--- config.mk ---
export PLATFORM = ihp-sg13g2
export DESIGN_NAME = tx
export DESIGN_NICKNAME = d
export VERILOG_FILES = /design/src/rtl/ISO14443A_pkg.sv /design/src/rtl/tx_manchester_subcarrier_encoder.sv /design/src/rtl/tx.sv
export SDC_FILE = /design/constraint.sdc
export NUM_CORES = 1
export LEC_CHECK = 0
export ABC_AREA = 1
export BUFFER_PORTS_ARGS = -buffer_cell sg13g2_buf_4
export CORE_UTILIZATION = 25
export CTS_BUF_LIST = sg13g2_buf_16
export CTS_CLUSTER_DIAMETER = 150
export DETAILED_ROUTE_END_ITERATION = 10
export GPL_TIMING_DRIVEN = 0
export PLACE_DENSITY_LB_ADDON = 0.1
export SYNTH_ARGS = -nofsm -noshare
export SYNTH_HDL_FRONTEND = slang
export SYNTH_SLANG_ARGS = --single-unit
--- constraint.sdc ---
create_clock -name clk -period 2.5 [get_ports clk]
set_clock_uncertainty 0.15 [all_clocks]
set_input_delay 0 -clock clk [delete_from_list [all_inputs] [get_ports clk]]
set_output_delay 0 -clock clk [all_outputs]
set_load 0.05 [all_outputs]
--- src/rtl/ISO14443A_pkg.sv ---
// ----------------------------------------------------------------------------
// ISO14443A_pkg
// Shared timing constants and types for the ISO/IEC 14443A 106 kbit/s PICC
// datapath. All timing is expressed in carrier clocks (fc = 13.56 MHz).
//
// Contents:
//   PICC_BIT_PERIOD_CLKS      one bit on air = 128 fc
//   PICC_HALF_BIT_CLKS        one Manchester half-bit = 64 fc
//   PICC_SUBCARRIER_HALF_CLKS half a subcarrier period (fc/16) = 8 fc
//   TxState                   transmitter FSM states
//   odd_parity()              parity bit that makes the 9-bit group odd
// ----------------------------------------------------------------------------
package ISO14443A_pkg;

  localparam int PICC_BIT_PERIOD_CLKS      = 128;
  localparam int PICC_HALF_BIT_CLKS        = PICC_BIT_PERIOD_CLKS / 2;
  localparam int PICC_SUBCARRIER_HALF_CLKS = 8;

  // Width of the in-bit clock counter and the counter bit that toggles the
  // subcarrier (bit 3 for an 8-clock half period).
  localparam int PICC_BIT_CNT_W    = $clog2(PICC_BIT_PERIOD_CLKS);
  localparam int PICC_SC_TOGGLE_IX = $clog2(PICC_SUBCARRIER_HALF_CLKS);

  typedef enum logic [2:0] {
    IDLE   = 3'd0,
    SOC    = 3'd1,
    DATA   = 3'd2,
    PARITY = 3'd3,
    EOC    = 3'd4
  } TxState;

  // Odd parity: the parity bit is chosen so that data plus parity holds an
  // odd number of ones.
  function automatic logic odd_parity(input logic [7:0] d);
    return ~^d;
  endfunction

endpackage

--- src/rtl/tx_manchester_subcarrier_encoder.sv ---
// ----------------------------------------------------------------------------
// manchester_subcarrier_encoder
// Turns one logical bit per 128-clock bit period into the load-modulation
// pattern of ISO 14443A Type A PICC->PCD signalling: Manchester coding with
// the modulated half-bit filled by the fc/16 subcarrier.
//
// Ports:
//   clk         in   carrier clock
//   rst         in   synchronous, active-high reset
//   bit_value   in   logical value of the bit currently on air
//   bit_active  in   a bit period is in progress (low holds the counter at 0)
//   bit_is_eoc  in   current bit period is EOC: no modulation at all
//   lm_out      out  load-modulation enable, 1 = modulate
//   bit_end     out  strobe on the last clock (c = 127) of a bit period
// ----------------------------------------------------------------------------
module manchester_subcarrier_encoder
  import ISO14443A_pkg::*;
(
  input  logic clk,
  input  logic rst,
  input  logic bit_value,
  input  logic bit_active,
  input  logic bit_is_eoc,
  output logic lm_out,
  output logic bit_end
);

  localparam logic [PICC_BIT_CNT_W-1:0] LAST_CLK = PICC_BIT_CNT_W'(PICC_BIT_PERIOD_CLKS - 1);

  // In-bit clock counter c. It wraps naturally from 127 to 0, so consecutive
  // bit periods follow each other without any reload logic. While no bit is
  // active it sits at 0, so the first clock of SOC is always c = 0.
  logic [PICC_BIT_CNT_W-1:0] r_count;

  logic w_first_half;
  logic w_modulated_half;

  always_ff @(posedge clk) begin
    if (rst || !bit_active) begin
      r_count <= '0;
    end else begin
      r_count <= r_count + 1'b1;
    end
  end

  // MSB of c is 0 during c = 0..63.
  assign w_first_half = ~r_count[PICC_BIT_CNT_W-1];

  // Logic 1 modulates the first half, logic 0 the second half.
  assign w_modulated_half = bit_active && !bit_is_eoc && (bit_value == w_first_half);

  // Subcarrier starts high at the beginning of each modulated half: 8 clocks
  // high, 8 clocks low, four subcarrier cycles per half-bit.
  assign lm_out  = w_modulated_half && ~r_count[PICC_SC_TOGGLE_IX];

  assign bit_end = bit_active && (r_count == LAST_CLK);

endmodule

--- src/rtl/tx.sv ---
// ----------------------------------------------------------------------------
// tx
// PICC->PCD transmitter for ISO/IEC 14443A at 106 kbit/s. Takes a frame as a
// byte stream, appends odd parity to every full byte, frames it with SOC and
// EOC and drives the load-modulation control through the Manchester /
// subcarrier encoder. Runs on the carrier clock: one bit = 128 clk.
//
// Ports:
//   clk           in   carrier clock, fc
//   rst           in   synchronous, active-high reset
//   in_data[7:0]  in   byte to send, LSB first on air
//   in_data_bits  in   0 = full byte with parity, 1..7 = that many LSBs, no
//                      parity (partial byte always ends the frame)
//   in_last       in   final byte of the frame
//   in_valid      in   byte present
//   in_ready      out  hold register empty
//   lm_out        out  load-modulation enable, 1 = modulate
//   busy          out  frame in progress (SOC through EOC)
//   underrun      out  one-cycle pulse on the first EOC cycle when the next
//                      byte was needed at the end of a parity bit but absent
//   dbg_state     out  current FSM state (TxState encoding)
//
// Handshake: a byte transfers on every rising clk edge where in_valid and
// in_ready are both high. in_valid may be raised at any time and the byte
// fields must stay stable while in_valid is high and in_ready is low;
// in_ready never depends on in_valid.
// ----------------------------------------------------------------------------
module tx
  import ISO14443A_pkg::*;
(
  input  logic       clk,
  input  logic       rst,
  input  logic [7:0] in_data,
  input  logic [2:0] in_data_bits,
  input  logic       in_last,
  input  logic       in_valid,
  output logic       in_ready,
  output logic       lm_out,
  output logic       busy,
  output logic       underrun,
  output logic [2:0] dbg_state
);

  // FSM
  TxState r_state;
  TxState w_next_state;

  // One-deep hold register
  logic       r_hold_full;
  logic [7:0] r_hold_data;
  logic [2:0] r_hold_bits;
  logic       r_hold_last;

  // Byte on air
  logic [7:0] r_shift;
  logic [2:0] r_bit_cnt;     // data bits already sent of the current byte
  logic [2:0] r_bit_cnt_end; // index of the final data bit (7 for a full byte)
  logic       r_full_byte;
  logic       r_byte_last;
  logic       r_parity;

  logic r_underrun;

  // FSM decode outputs
  logic w_accept;
  logic w_load;
  logic w_underrun_set;
  logic w_bit_value;
  logic w_bit_active;
  logic w_bit_is_eoc;
  logic w_bit_end;

  assign in_ready = !r_hold_full && !rst;
  assign w_accept = in_valid && in_ready;

  // --------------------------------------------------------------------------
  // Hold register. A load into the shift register and a new accept never
  // coincide: loading requires the hold to be full, which keeps in_ready low.
  // --------------------------------------------------------------------------
  always_ff @(posedge clk) begin
    if (rst) begin
      r_hold_full <= 1'b0;
      r_hold_data <= '0;
      r_hold_bits <= '0;
      r_hold_last <= 1'b0;
    end else if (w_load) begin
      r_hold_full <= 1'b0;
    end else if (w_accept) begin
      r_hold_full <= 1'b1;
      r_hold_data <= in_data;
      r_hold_bits <= in_data_bits;
      r_hold_last <= in_last;
    end
  end

  // --------------------------------------------------------------------------
  // Shift register, bit counter and parity of the byte on air.
  // --------------------------------------------------------------------------
  always_ff @(posedge clk) begin
    if (rst) begin
      r_shift       <= '0;
      r_bit_cnt     <= '0;
      r_bit_cnt_end <= '0;
      r_full_byte   <= 1'b0;
      r_byte_last   <= 1'b0;
      r_parity      <= 1'b0;
    end else if (w_load) begin
      r_shift       <= r_hold_data;
      r_bit_cnt     <= '0;
      r_bit_cnt_end <= (r_hold_bits == 3'd0) ? 3'd7 : (r_hold_bits - 3'd1);
      r_full_byte   <= (r_hold_bits == 3'd0);
      // A partial byte cannot be followed by anything, so it ends the frame
      // even when in_last was not given with it.
      r_byte_last   <= r_hold_last || (r_hold_bits != 3'd0);
      r_parity      <= odd_parity(r_hold_data);
    end else if ((r_state == DATA) && w_bit_end) begin
      r_shift   <= {1'b0, r_shift[7:1]};
      r_bit_cnt <= r_bit_cnt + 3'd1;
    end
  end

  // --------------------------------------------------------------------------
  // FSM state register and underrun pulse register
  // --------------------------------------------------------------------------
  always_ff @(posedge clk) begin
    if (rst) begin
      r_state    <= IDLE;
      r_underrun <= 1'b0;
    end else begin
      r_state    <= w_next_state;
      r_underrun <= w_underrun_set;
    end
  end

  // --------------------------------------------------------------------------
  // FSM next state and per-state bit selection
  // --------------------------------------------------------------------------
  always_comb begin
    w_next_state   = r_state;
    w_load         = 1'b0;
    w_underrun_set = 1'b0;
    w_bit_value    = 1'b0;
    w_bit_active   = 1'b1;
    w_bit_is_eoc   = 1'b0;

    unique case (r_state)
      IDLE: begin
        w_bit_active = 1'b0;
        if (r_hold_full) begin
          w_next_state = SOC;
        end
      end

      SOC: begin
        w_bit_value = 1'b1;
        if (w_bit_end) begin
          w_load       = 1'b1;
          w_next_state = DATA;
        end
      end

      DATA: begin
        w_bit_value = r_shift[0];
        if (w_bit_end && (r_bit_cnt == r_bit_cnt_end)) begin
          w_next_state = r_full_byte ? PARITY : EOC;
        end
      end

      PARITY: begin
        w_bit_value = r_parity;
        if (w_bit_end) begin
          if (r_byte_last) begin
            w_next_state = EOC;
          end else if (r_hold_full) begin
            w_load       = 1'b1;
            w_next_state = DATA;
          end else begin
            // The frame was meant to continue but the next byte is missing:
            // close it with EOC and flag the underrun.
            w_underrun_set = 1'b1;
            w_next_state   = EOC;
          end
        end
      end

      EOC: begin
        w_bit_is_eoc = 1'b1;
        if (w_bit_end) begin
          w_next_state = IDLE;
        end
      end

      default: begin
        w_bit_active = 1'b0;
        w_next_state = IDLE;
      end
    endcase
  end

  manchester_subcarrier_encoder u_encoder (
    .clk        (clk),
    .rst        (rst),
    .bit_value  (w_bit_value),
    .bit_active (w_bit_active),
    .bit_is_eoc (w_bit_is_eoc),
    .lm_out     (lm_out),
    .bit_end    (w_bit_end)
  );

  assign busy      = (r_state != IDLE);
  assign underrun  = r_underrun;
  assign dbg_state = r_state;

endmodule

==> results.py, run 1 <==
metrics = {
    "worst_setup_path": {
        "r2r_setup_slack_ps": 870,
        "crit_fanout": 8,
        "cp_data_arrival_time_ps": 1510,
        "r2r-start": "u_encoder.r_count[0]$_SDFF_PP0_",
        "r2r-end": "r_hold_data[5]$_SDFFE_PP0P_",
        "worst_setup_path_end_kind": "flip-flop",
        "startpoint_type": "flip-flop",
        "rr_worst_depth": 10,
        "critical_path_class": "flip-flop to flip-flop",
        "worst_ep_required_time_ps": 2380,
    },
    "finish": {
        "layout-drive-gt1-share": 0.128,
        "syn2layout_area_growth_pct": 34.9,
        "final_util": 0.345,
        "fin_cells": 343,
        "antenna_cells": 0,
        "fin_nets": 353,
        "fillCellCount": 990,
        "design_area_sq_mm": 0.00511,
    },
    "timing": {
        "setup_violations": 0,
        "tns_ps": 0,
        "min_period_ps": 1630,
        "rsz0062_at_grt": "no",
        "timing.fmax_ghz": 0.613,
        "finalHoldViolCount": 0,
        "timing.slew.headroom": 0.861,
        "finalCritPeriodShare": 0.652,
        "drv_fanout": 0,
        "worst_slew_pin_slew_ps": 349,
        "finalMaxSlewViolations": 0,
    },
    "floorplanning": {
        "tapCellCount": 0,
        "die_area_sq_mm": 0.0250,
        "coreArea_sq_mm": 0.0148,
        "initial_core_util": 0.256,
        "die_w_um": 158,
        "dieHeight_um": 158,
        "row_count": 32,
        "io-pin-count": 22,
    },
    "drt": {
        "num_vias": 1709,
        "wire_per_inst_um": 20.0,
        "drt_iter0_markers": 62,
        "drt_wl_total_mm": 6.87,
        "dr_wl_metal3_mm": 3.16,
        "ant_nets": 0,
        "metal4_length_um": 129,
        "drc": 0,
        "drt_pass1_iterations": 4,
        "wl_metal2_mm": 3.58,
        "drt-vias-per-instance": 4.98,
    },
    "logic_synthesis": {
        "seq_area_frac_synth": 0.530,
        "ys.warnings.count": 1,
        "synthTopCellsByCount": "41 x dfrbpq_1, 36 x inv_1, 28 x o21ai_1",
        "synth_top_area_cell": "dfrbpq_1",
        "syn_avg_cell_area_sq_um": 15.5,
        "synth_area_leaders": "dfrbpq_1 53%, o21ai_1 6.7%, nand3_1 5.3%",
        "synth_area_sq_mm": 0.00379,
        "synth-seq-cells": 41,
        "synth_top_area_frac": 0.530,
        "yosys_most_used_dff": "dfrbpq_1",
        "ys_types": 26,
        "synthCells": 245,
        "synth.most_common_cell": "dfrbpq_1",
    },
    "place": {
        "dp.cells": 313,
        "port_buffers": 21,
        "hpwl_mm": 5.16,
        "place_area_sq_mm": 0.00443,
        "gp_congestion": 0.463,
    },
    "grt": {
        "grt_pass1_wl_mm": 11.1,
        "track_usage": 0.0405,
        "grt_overflow": 0,
        "grt_pass1_vias": 1876,
        "antenna_found_initial": 0,
        "grt_start_max_net_pins": 9,
    },
    "power_and_ir_drop": {
        "ir_drop_mv": 7.29,
        "powerDensity_mw_per_mm2": 411,
        "leakagePower_uw": 0.631,
    },
    "clock_tree": {
        "root_buffer": "buf_16",
        "cts_hold_buf": 14,
        "clk_pin_slew_ps": 20,
        "clock_sinks": 41,
        "post_cts_resized": 0,
        "cts_tree": "done",
        "cts_buffers": 9,
        "htreeDepth": 3,
        "post-cts-setup-buffers": 0,
        "clock_latency_ps": 160,
        "clockBufferDepth": 2,
    },
    "flow_run": {
        "maxCapViolations": 0,
    },
    "min_path": {
        "hold_depth": 1,
        "min-delay-start": "u_encoder.r_count[0]$_SDFF_PP0_",
        "worst_hold_path_type": "flip-flop to flip-flop",
        "hold_end": "u_encoder.r_count[0]$_SDFF_PP0_",
    },
    "status": {
        "status": "finished clean",
    },
}
layout by cell type (no fill, tap or decap):
master	Yosys	routed
a21oi_1	18	18
a21oi_2	1	1
a22oi_1	3	3
buf_1	4	11
buf_16	0	9
buf_2	1	1
buf_4	1	22
buf_8	2	2
dfrbpq_1	41	41
dlygate4sd3_1	0	14
inv_1	36	43
inv_2	1	1
nand2_1	26	26
nand2_2	4	4
nand2b_1	1	1
nand3_1	22	22
nand4_1	2	2
nor2_1	22	22
nor2_2	1	1
nor2b_1	1	1
nor2b_2	1	1
nor3_1	10	10
nor3_2	2	2
nor4_1	2	2
o21ai_1	28	28
tiehi	1	41
xnor2_1	11	11
xor2_1	3	3
registers in the layout, indices dropped and copies added, names as in the netlist:
name               flops
dbg_state              3
r_bit_cnt              3
r_bit_cnt_end          3
r_byte_last            1
r_full_byte            1
r_hold_bits            3
r_hold_data            8
r_hold_full            1
r_hold_last            1
r_parity               1
r_shift                8
u_encoder.r_count      7
underrun               1
power breakdown:
| group | total, uW | internal (uW) | switching (uW) |
|---|---|---|---|
| Combinational | 361 | 131 | 230 |
| Sequential | 979 | 947 | 31.9 |
| Clock | 758 | 531 | 226 |
| Total | 2100 | 1610 | 488 |
through the flow:
| stage | hold slack [ps] | setup WS (ps) | total power [uW] |
|---|---|---|---|
| after floorplan | -40.1 | 882 | 1220 |
| after global placement | 23.5 | 978 | 1340 |
| after detailed placement | 25.1 | 830 | 1340 |
| after CTS | 130 | 818 | 2120 |
| after global routing | 147 | 668 | 2190 |
| final | 128 | 870 | 2100 |
area by class of cell:
| class | count | area, sq um | area share |
|---|---|---|---|
| sequential | 41 | 2010 | 0.393 |
| multi-input combinational | 158 | 1470 | 0.287 |
| timing repair buffer | 42 | 584 | 0.114 |
| clock buffer | 9 | 408 | 0.0799 |
| tie | 41 | 298 | 0.0583 |
| inverter | 37 | 203 | 0.0398 |
| buffer | 8 | 99.8 | 0.0195 |
| clock inverter | 7 | 38.1 | 0.00746 |
worst max-delay path by stage:
stage / cells past startpoint / startpoint / to
finish: 10 / u_encoder.r_count[0]$_SDFF_PP0_ / r_hold_data[5]$_SDFFE_PP0P_
CTS: 10 / u_encoder.r_count[1]$_SDFF_PP0_ / r_hold_data[5]$_SDFFE_PP0P_
global placement: 8 / u_encoder.r_count[0]$_SDFF_PP0_ / r_bit_cnt[1]$_SDFFE_PP0P_
detailed placement: 10 / u_encoder.r_count[1]$_SDFF_PP0_ / r_hold_data[5]$_SDFFE_PP0P_
global route: 10 / u_encoder.r_count[3]$_SDFF_PP0_ / r_hold_data[5]$_SDFFE_PP0P_
floorplan: 6 / dbg_state[2]$_SDFFE_PP0P_ / lm_out
logic make-up after synthesis:
logic type	count (synthesis)	synth area share
buffers and inverters	45	0.0800
other	1	0.00192
and+or+nand+nor	94	0.211
xor gates and xnor gates	14	0.0537
AOI/OAI and AO/OA	50	0.123
DFF	41	0.530
per-layer routing:
layer / up-vias / global-route usage / share of wire
Metal1: 985 / - / -
Metal2: 707 / 0.0918 / 0.52
Metal3: 17 / 0.0722 / 0.46
Metal4: 0 / 0 / 0.019
Metal5: - / 0 / 0
critical path, cell delays in order, from the launching register on:
cell,delay [ps]
dfrbpq_1,200
nand2_2,70
nor3_2,140
nand3_1,140
nor2b_2,160
nand2_2,120
nand2_2,100
buf_8,100
buf_1,160
nand3_1,110
o21ai_1,50
No activity file was read; power rests on OpenSTA's default activity.
==> run 2: changes to the inputs <==
Clock period 2.5 ns to 1.3 ns, I/O delays scaled along.
==> run 2 against run 1 <==
  * The flow now finishes with violations (negative setup slack)
  * Setup slack worse by 930 ps
  * Critical path depth up 1
  * Non-clock buffer count up 38
  * Critical path type unchanged
  * Largest power group unchanged
==> results.py, run 2 (synthesized netlist as in run 1, its figures left out) <==
metrics = {
    "status": {
        "status": "finished, violations left",
        "violations": "negative setup slack",
    },
    "worst_setup_path": {
        "crit_chain": "nand2_2 -> nor3_2 -> nand3_1 -> nor2b_2 -> nand2_2 -> buf_8 -> inv_8 -> buf_16 -> buf_16 -> a22oi_1 -> nor2_1",
        "cpMaxStageDelayCell": "dfrbpq_2",
        "r2r_setup_slack_ps": -60,
        "crit_fanout": 8,
        "crit_buf_inv": 4,
        "slowest_delay_ps": 180,
        "worst_setup_path_end_kind": "flip-flop",
        "critical_path_class": "flip-flop to flip-flop",
        "worst_ep_required_time_ps": 1190,
        "startpoint_type": "flip-flop",
        "cpLargestDelayFamily": "simple AND/OR/NAND/NOR gates",
        "cp_data_arrival_time_ps": 1240,
    },
    "clock_tree": {
        "clockBufferDepth": 2,
        "clk_pin_slew_ps": 20,
        "clock_sinks": 41,
        "root_buffer": "buf_16",
        "htreeDepth": 3,
        "cts_buffers": 9,
        "clock_latency_ps": 160,
        "cts_tree": "done",
    },
    "timing": {
        "timing.slew.headroom": 0.925,
        "setup_slack_ps": -55.5,
        "drv_fanout": 0,
        "finalCritPeriodShare": 1.04,
        "timing.fmax_ghz": 0.738,
        "min_period_ps": 1360,
        "setup_violations": 19,
        "rsz0062_at_grt": "yes",
        "worst_slew_pin_slew_ps": 188,
        "hold_ws_ps": 144,
        "finalHoldViolCount": 0,
        "finalMaxSlewViolations": 0,
    },
    "floorplanning": {
        "row_count": 32,
        "io-pin-count": 22,
        "die_area_sq_mm": 0.0250,
        "dieHeight_um": 158,
        "initial_core_util": 0.256,
        "die_w_um": 158,
        "coreArea_sq_mm": 0.0148,
        "tapCellCount": 0,
    },
    "grt": {
        "antenna_found_initial": 0,
        "track_usage": 0.0438,
        "grt_pass1_vias": 1941,
        "grt_start_max_net_pins": 9,
        "grt_overflow": 0,
        "grt_pass1_wl_mm": 11.8,
    },
    "place": {
        "gp_congestion": 0.468,
        "port_buffers": 21,
        "hpwl_mm": 5.12,
        "place_area_sq_mm": 0.00445,
    },
    "drt": {
        "drt_pass1_iterations": 4,
        "drt-vias-per-instance": 5.01,
        "ant_nets": 0,
        "num_vias": 1908,
        "wire_per_inst_um": 19.5,
        "drt_wl_total_mm": 7.43,
        "drt_iter0_markers": 82,
        "drc": 0,
    },
    "finish": {
        "layout_common_cells": "41 x tiehi, 38 x inv_1, 37 x buf_1, 34 x dfrbpq_1, 28 x o21ai_1",
        "multi_input_area_sq_mm": 0.00153,
        "layout-drive-gt1-share": 0.215,
        "final_common_cell": "tiehi",
        "regArea_sq_mm": 0.00202,
        "fin_nets": 391,
        "design_area_sq_mm": 0.00567,
        "reg_top3": "r_hold_data (8), r_shift (8), u_encoder.r_count (7)",
        "syn2layout_area_growth_pct": 49.8,
        "fillCellCount": 979,
        "final_util": 0.383,
        "antenna_cells": 0,
    },
    "power_and_ir_drop": {
        "leakagePower_uw": 0.601,
        "ir_drop_mv": 27.2,
        "fin_total_pwr_uw": 4230,
        "powerDensity_mw_per_mm2": 746,
    },
    "flow_run": {
        "maxCapViolations": 0,
    },
    "min_path": {
        "worst_hold_path_type": "flip-flop to flip-flop",
    },
}
run 2: cell types whose count changed in the layout (fill, tap and decap cells not counted), sizes merged:
cell	previous run	this run
buf	45	83
run 2: power by group:
group	internal [uW]	switching (uW)	total, uW
logic	358	510	868
registers	1830	60.9	1890
clock network	1020	446	1470
total	3210	1020	4230
run 2: final timing paths:
| path | from | end | depth (start not counted) |
|---|---|---|---|
| hold reg to reg | r_hold_bits[2]$_SDFFE_PP0P_ | r_hold_bits[2]$_SDFFE_PP0P_ | 2 |
| setup reg to reg | u_encoder.r_count[0]$_SDFF_PP0_ | r_shift[7]$_SDFFE_PP0P_ | 11 |
| hold / removal | r_hold_bits[2]$_SDFFE_PP0P_ | r_hold_bits[2]$_SDFFE_PP0P_ | 2 |
| setup / recovery | u_encoder.r_count[0]$_SDFF_PP0_ | r_shift[7]$_SDFFE_PP0P_ | 11 |
run 2: per-stage QoR:
step           cells  TNS (ps)  setup slack [ps]
5_1_grt          381     -3790              -163
4_1_cts          375     -1150             -75.0
3_5_place_dp     313     -9480              -381
3_3_place_gp     306     -4680              -219
2_1_floorplan    285         0              12.1
6_report         381      -610             -55.5
run 2: per-layer routing:
metal	global-route usage	up-vias	wire length (um)
Metal2	0.108	817	3850
Metal1	-	1059	-
Metal5	0	-	4
Metal4	0	2	202
Metal3	0.0710	30	3370
run 2: worst min-delay path, cell delays in order, from the launching register on:
cell and delay (ps):
dfrbpq_1 170, nand3_1 50, o21ai_1 40
run 2: timing repair:
item	4_1_cts	5_1_grt
hold buffers	14	0
setup buffers	34	14
endpoints found under the setup margin	35	42
endpoints found under the hold margin	16	0
pin swaps	13	14
resized for setup	38	8
run 2: area by class of cell:
class | count | area share
buffer | 8 | 0.0218
clock buffer | 9 | 0.0720
clock inverter | 7 | 0.00672
inverter | 37 | 0.0400
multi-input combinational | 158 | 0.270
sequential | 41 | 0.356
tie | 41 | 0.0525
timing repair buffer | 80 | 0.181
==> run 3: changes to the inputs <==
Settings changed: REMOVE_ABC_BUFFERS set to 1.
==> run 3 against run 2 <==
  * First-iteration DRC count decreased by 48%
  * Setup slack got worse by 48 ps
  * Critical path depth unchanged
  * Largest power group unchanged
  * Non-clock buffer count is 9 higher
  * Die area unchanged
  * Critical path type unchanged
  * Final cell count rose by 2.4%
  * Routed wire length up 2.1%
  * The run still ends with negative setup slack unresolved
==> results.py, run 3 (synthesized netlist as in run 1, its figures left out) <==
metrics = {
    "finish": {
        "fin_cells": 390,
        "fillCellCount": 930,
        "reg_top3": "r_hold_data (8), r_shift (8), u_encoder.r_count (7)",
        "layout_common_cells": "47 x buf_1, 41 x tiehi, 37 x inv_1, 33 x dfrbpq_1, 28 x o21ai_1",
        "antenna_cells": 0,
        "layout-drive-gt1-share": 0.228,
        "final_common_cell": "buf_1",
        "fin_nets": 400,
        "syn2layout_area_growth_pct": 50.8,
    },
    "clock_tree": {
        "clockBufferDepth": 2,
        "clock_sinks": 41,
        "root_buffer": "buf_16",
        "clk_pin_slew_ps": 20,
        "clock_latency_ps": 160,
        "cts_tree": "done",
        "htreeDepth": 3,
        "cts_buffers": 9,
    },
    "worst_setup_path": {
        "slowest_delay_ps": 180,
        "cpMaxStageDelayCell": "dfrbpq_2",
        "r2r-start": "u_encoder.r_count[0]$_SDFF_PP0_",
        "crit_chain": "nand2_2 -> nor3_2 -> nand3_1 -> nor2b_2 -> nand2_2 -> buf_8 -> buf_1 -> buf_8 -> nand2_1 -> nand3_1 -> a21oi_1",
        "worst_setup_path_end_kind": "flip-flop",
        "cpLargestDelayFamily": "simple AND/OR/NAND/NOR gates",
        "crit_fanout": 5,
        "r2r-end": "r_shift[0]$_SDFFE_PP0P_",
        "rr_worst_depth": 11,
        "r2r_setup_slack_ps": -100,
        "cp_data_arrival_time_ps": 1290,
        "crit_buf_inv": 3,
        "startpoint_type": "flip-flop",
        "worst_ep_required_time_ps": 1180,
        "critical_path_class": "flip-flop to flip-flop",
    },
    "timing": {
        "min_period_ps": 1400,
        "finalMaxSlewViolations": 0,
        "finalCritPeriodShare": 1.08,
        "setup_violations": 31,
        "finalHoldViolCount": 0,
        "worst_slew_pin_slew_ps": 192,
        "hold_ws_ps": 38.6,
        "tns_ps": -2010,
        "timing.fmax_ghz": 0.713,
        "drv_fanout": 0,
        "timing.slew.headroom": 0.923,
        "rsz0062_at_grt": "yes",
        "setup_slack_ps": -103,
    },
    "min_path": {
        "hold_end": "r_shift[0]$_SDFFE_PP0P_",
        "min-delay-start": "rst",
        "worst_hold_path_type": "input port to flip-flop",
        "hold_depth": 3,
    },
    "grt": {
        "grt_pass1_vias": 1951,
        "grt_pass1_wl_mm": 11.9,
        "grt_start_max_net_pins": 9,
        "track_usage": 0.0434,
        "grt_overflow": 0,
        "antenna_found_initial": 0,
    },
    "flow_run": {
        "maxCapViolations": 0,
    },
    "floorplanning": {
        "dieHeight_um": 158,
        "initial_core_util": 0.256,
        "coreArea_sq_mm": 0.0148,
        "die_area_sq_mm": 0.0250,
        "die_w_um": 158,
        "row_count": 32,
        "io-pin-count": 22,
        "tapCellCount": 0,
    },
    "power_and_ir_drop": {
        "p_int_uw": 3230,
        "leakagePower_uw": 0.607,
        "switching_share": 0.241,
        "combPwrFrac": 0.216,
        "powerDensity_mw_per_mm2": 745,
        "ir_drop_mv": 25.4,
        "switching_power_uw": 1030,
        "seqPwrFrac": 0.444,
        "pwr-share-clk": 0.339,
    },
    "drt": {
        "dr_wl_metal3_mm": 3.32,
        "drt_wl_total_mm": 7.58,
        "wl_metal2_mm": 4.16,
        "ant_nets": 0,
        "wire_per_inst_um": 19.4,
        "num_vias": 1888,
        "drt_pass1_iterations": 4,
        "metal4_length_um": 107,
        "drt-vias-per-instance": 4.84,
        "drc": 0,
        "drt_iter0_markers": 43,
    },
    "place": {
        "gp_congestion": 0.462,
        "port_buffers": 21,
        "dp.cells": 312,
        "hpwl_mm": 5.15,
    },
    "status": {
        "status": "finished, violations left",
        "violations": "negative setup slack",
    },
}
[run 3: area by class of cell]
cell class / instances / area, sq um / area share
inverters: 37 / 218 / 0.0381
repair buffers: 97 / 1160 / 0.203
clock inverters: 7 / 38.1 / 0.00667
tie cells: 41 / 298 / 0.0521
flip-flops and latches: 41 / 2020 / 0.354
multi-input cells: 158 / 1570 / 0.274
clock buffers: 9 / 408 / 0.0715
[run 3: timing repair]
action | CTS | global route
pin swaps | 18 | 19
setup buffers | 33 | 19
setup endpoints to repair | 35 | 42
hold endpoints to repair | 17 | 0
hold buffers | 14 | 0
resized for setup | 38 | 25
cloned | 0 | 0
[run 3: worst max path at each step]
| stage | from | to | cells after the start |
|---|---|---|---|
| floorplan | dbg_state[2]$_SDFFE_PP0P_ | lm_out | 6 |
| global placement | u_encoder.r_count[0]$_SDFF_PP0_ | r_hold_data[2]$_SDFFE_PP0P_ | 8 |
| detailed placement | u_encoder.r_count[0]$_SDFF_PP0_ | r_hold_data[0]$_SDFFE_PP0P_ | 11 |
| CTS | u_encoder.r_count[0]$_SDFF_PP0_ | r_hold_data[2]$_SDFFE_PP0P_ | 10 |
| global route | u_encoder.r_count[1]$_SDFF_PP0_ | r_hold_bits[2]$_SDFFE_PP0P_ | 10 |
| finish | u_encoder.r_count[0]$_SDFF_PP0_ | r_shift[0]$_SDFFE_PP0P_ | 11 |
[run 3: power by group through the flow]
stage,Clock [uW],Sequential (uW),Combinational (uW)
after CTS,1480,1890,855
after global placement,0,1900,672
after global routing,1530,1900,1020
final,1440,1890,921
after detailed placement,0,1900,678
after floorplan,0,1940,407
[run 3: layer usage]
| metal | GRT usage | part of all wire | vias up |
|---|---|---|---|
| Metal4 | 0.00183 | 0.014 | 0 |
| Metal3 | 0.0707 | 0.44 | 20 |
| Metal1 | - | - | 1079 |
| Metal2 | 0.105 | 0.55 | 789 |
| Metal5 | 0 | 0 | - |
[run 3: per-stage QoR]
stage / setup WS, ps / instance area (sq um) / util / power [uW]
after floorplan: -318 / 3980 / - / 2350
after global placement: -433 / 4280 / 0.289 / 2570
after detailed placement: -535 / 4380 / 0.296 / 2570
after CTS: -90.0 / 5470 / 0.369 / 4220
after global routing: -245 / 5710 / 0.386 / 4450
final: -103 / 5710 / 0.386 / 4260
[run 3: tightest hold or removal path, delay by kind of cell]
family,cells,cell delay (ps)
compound gates,1,60
buf+inv,2,220
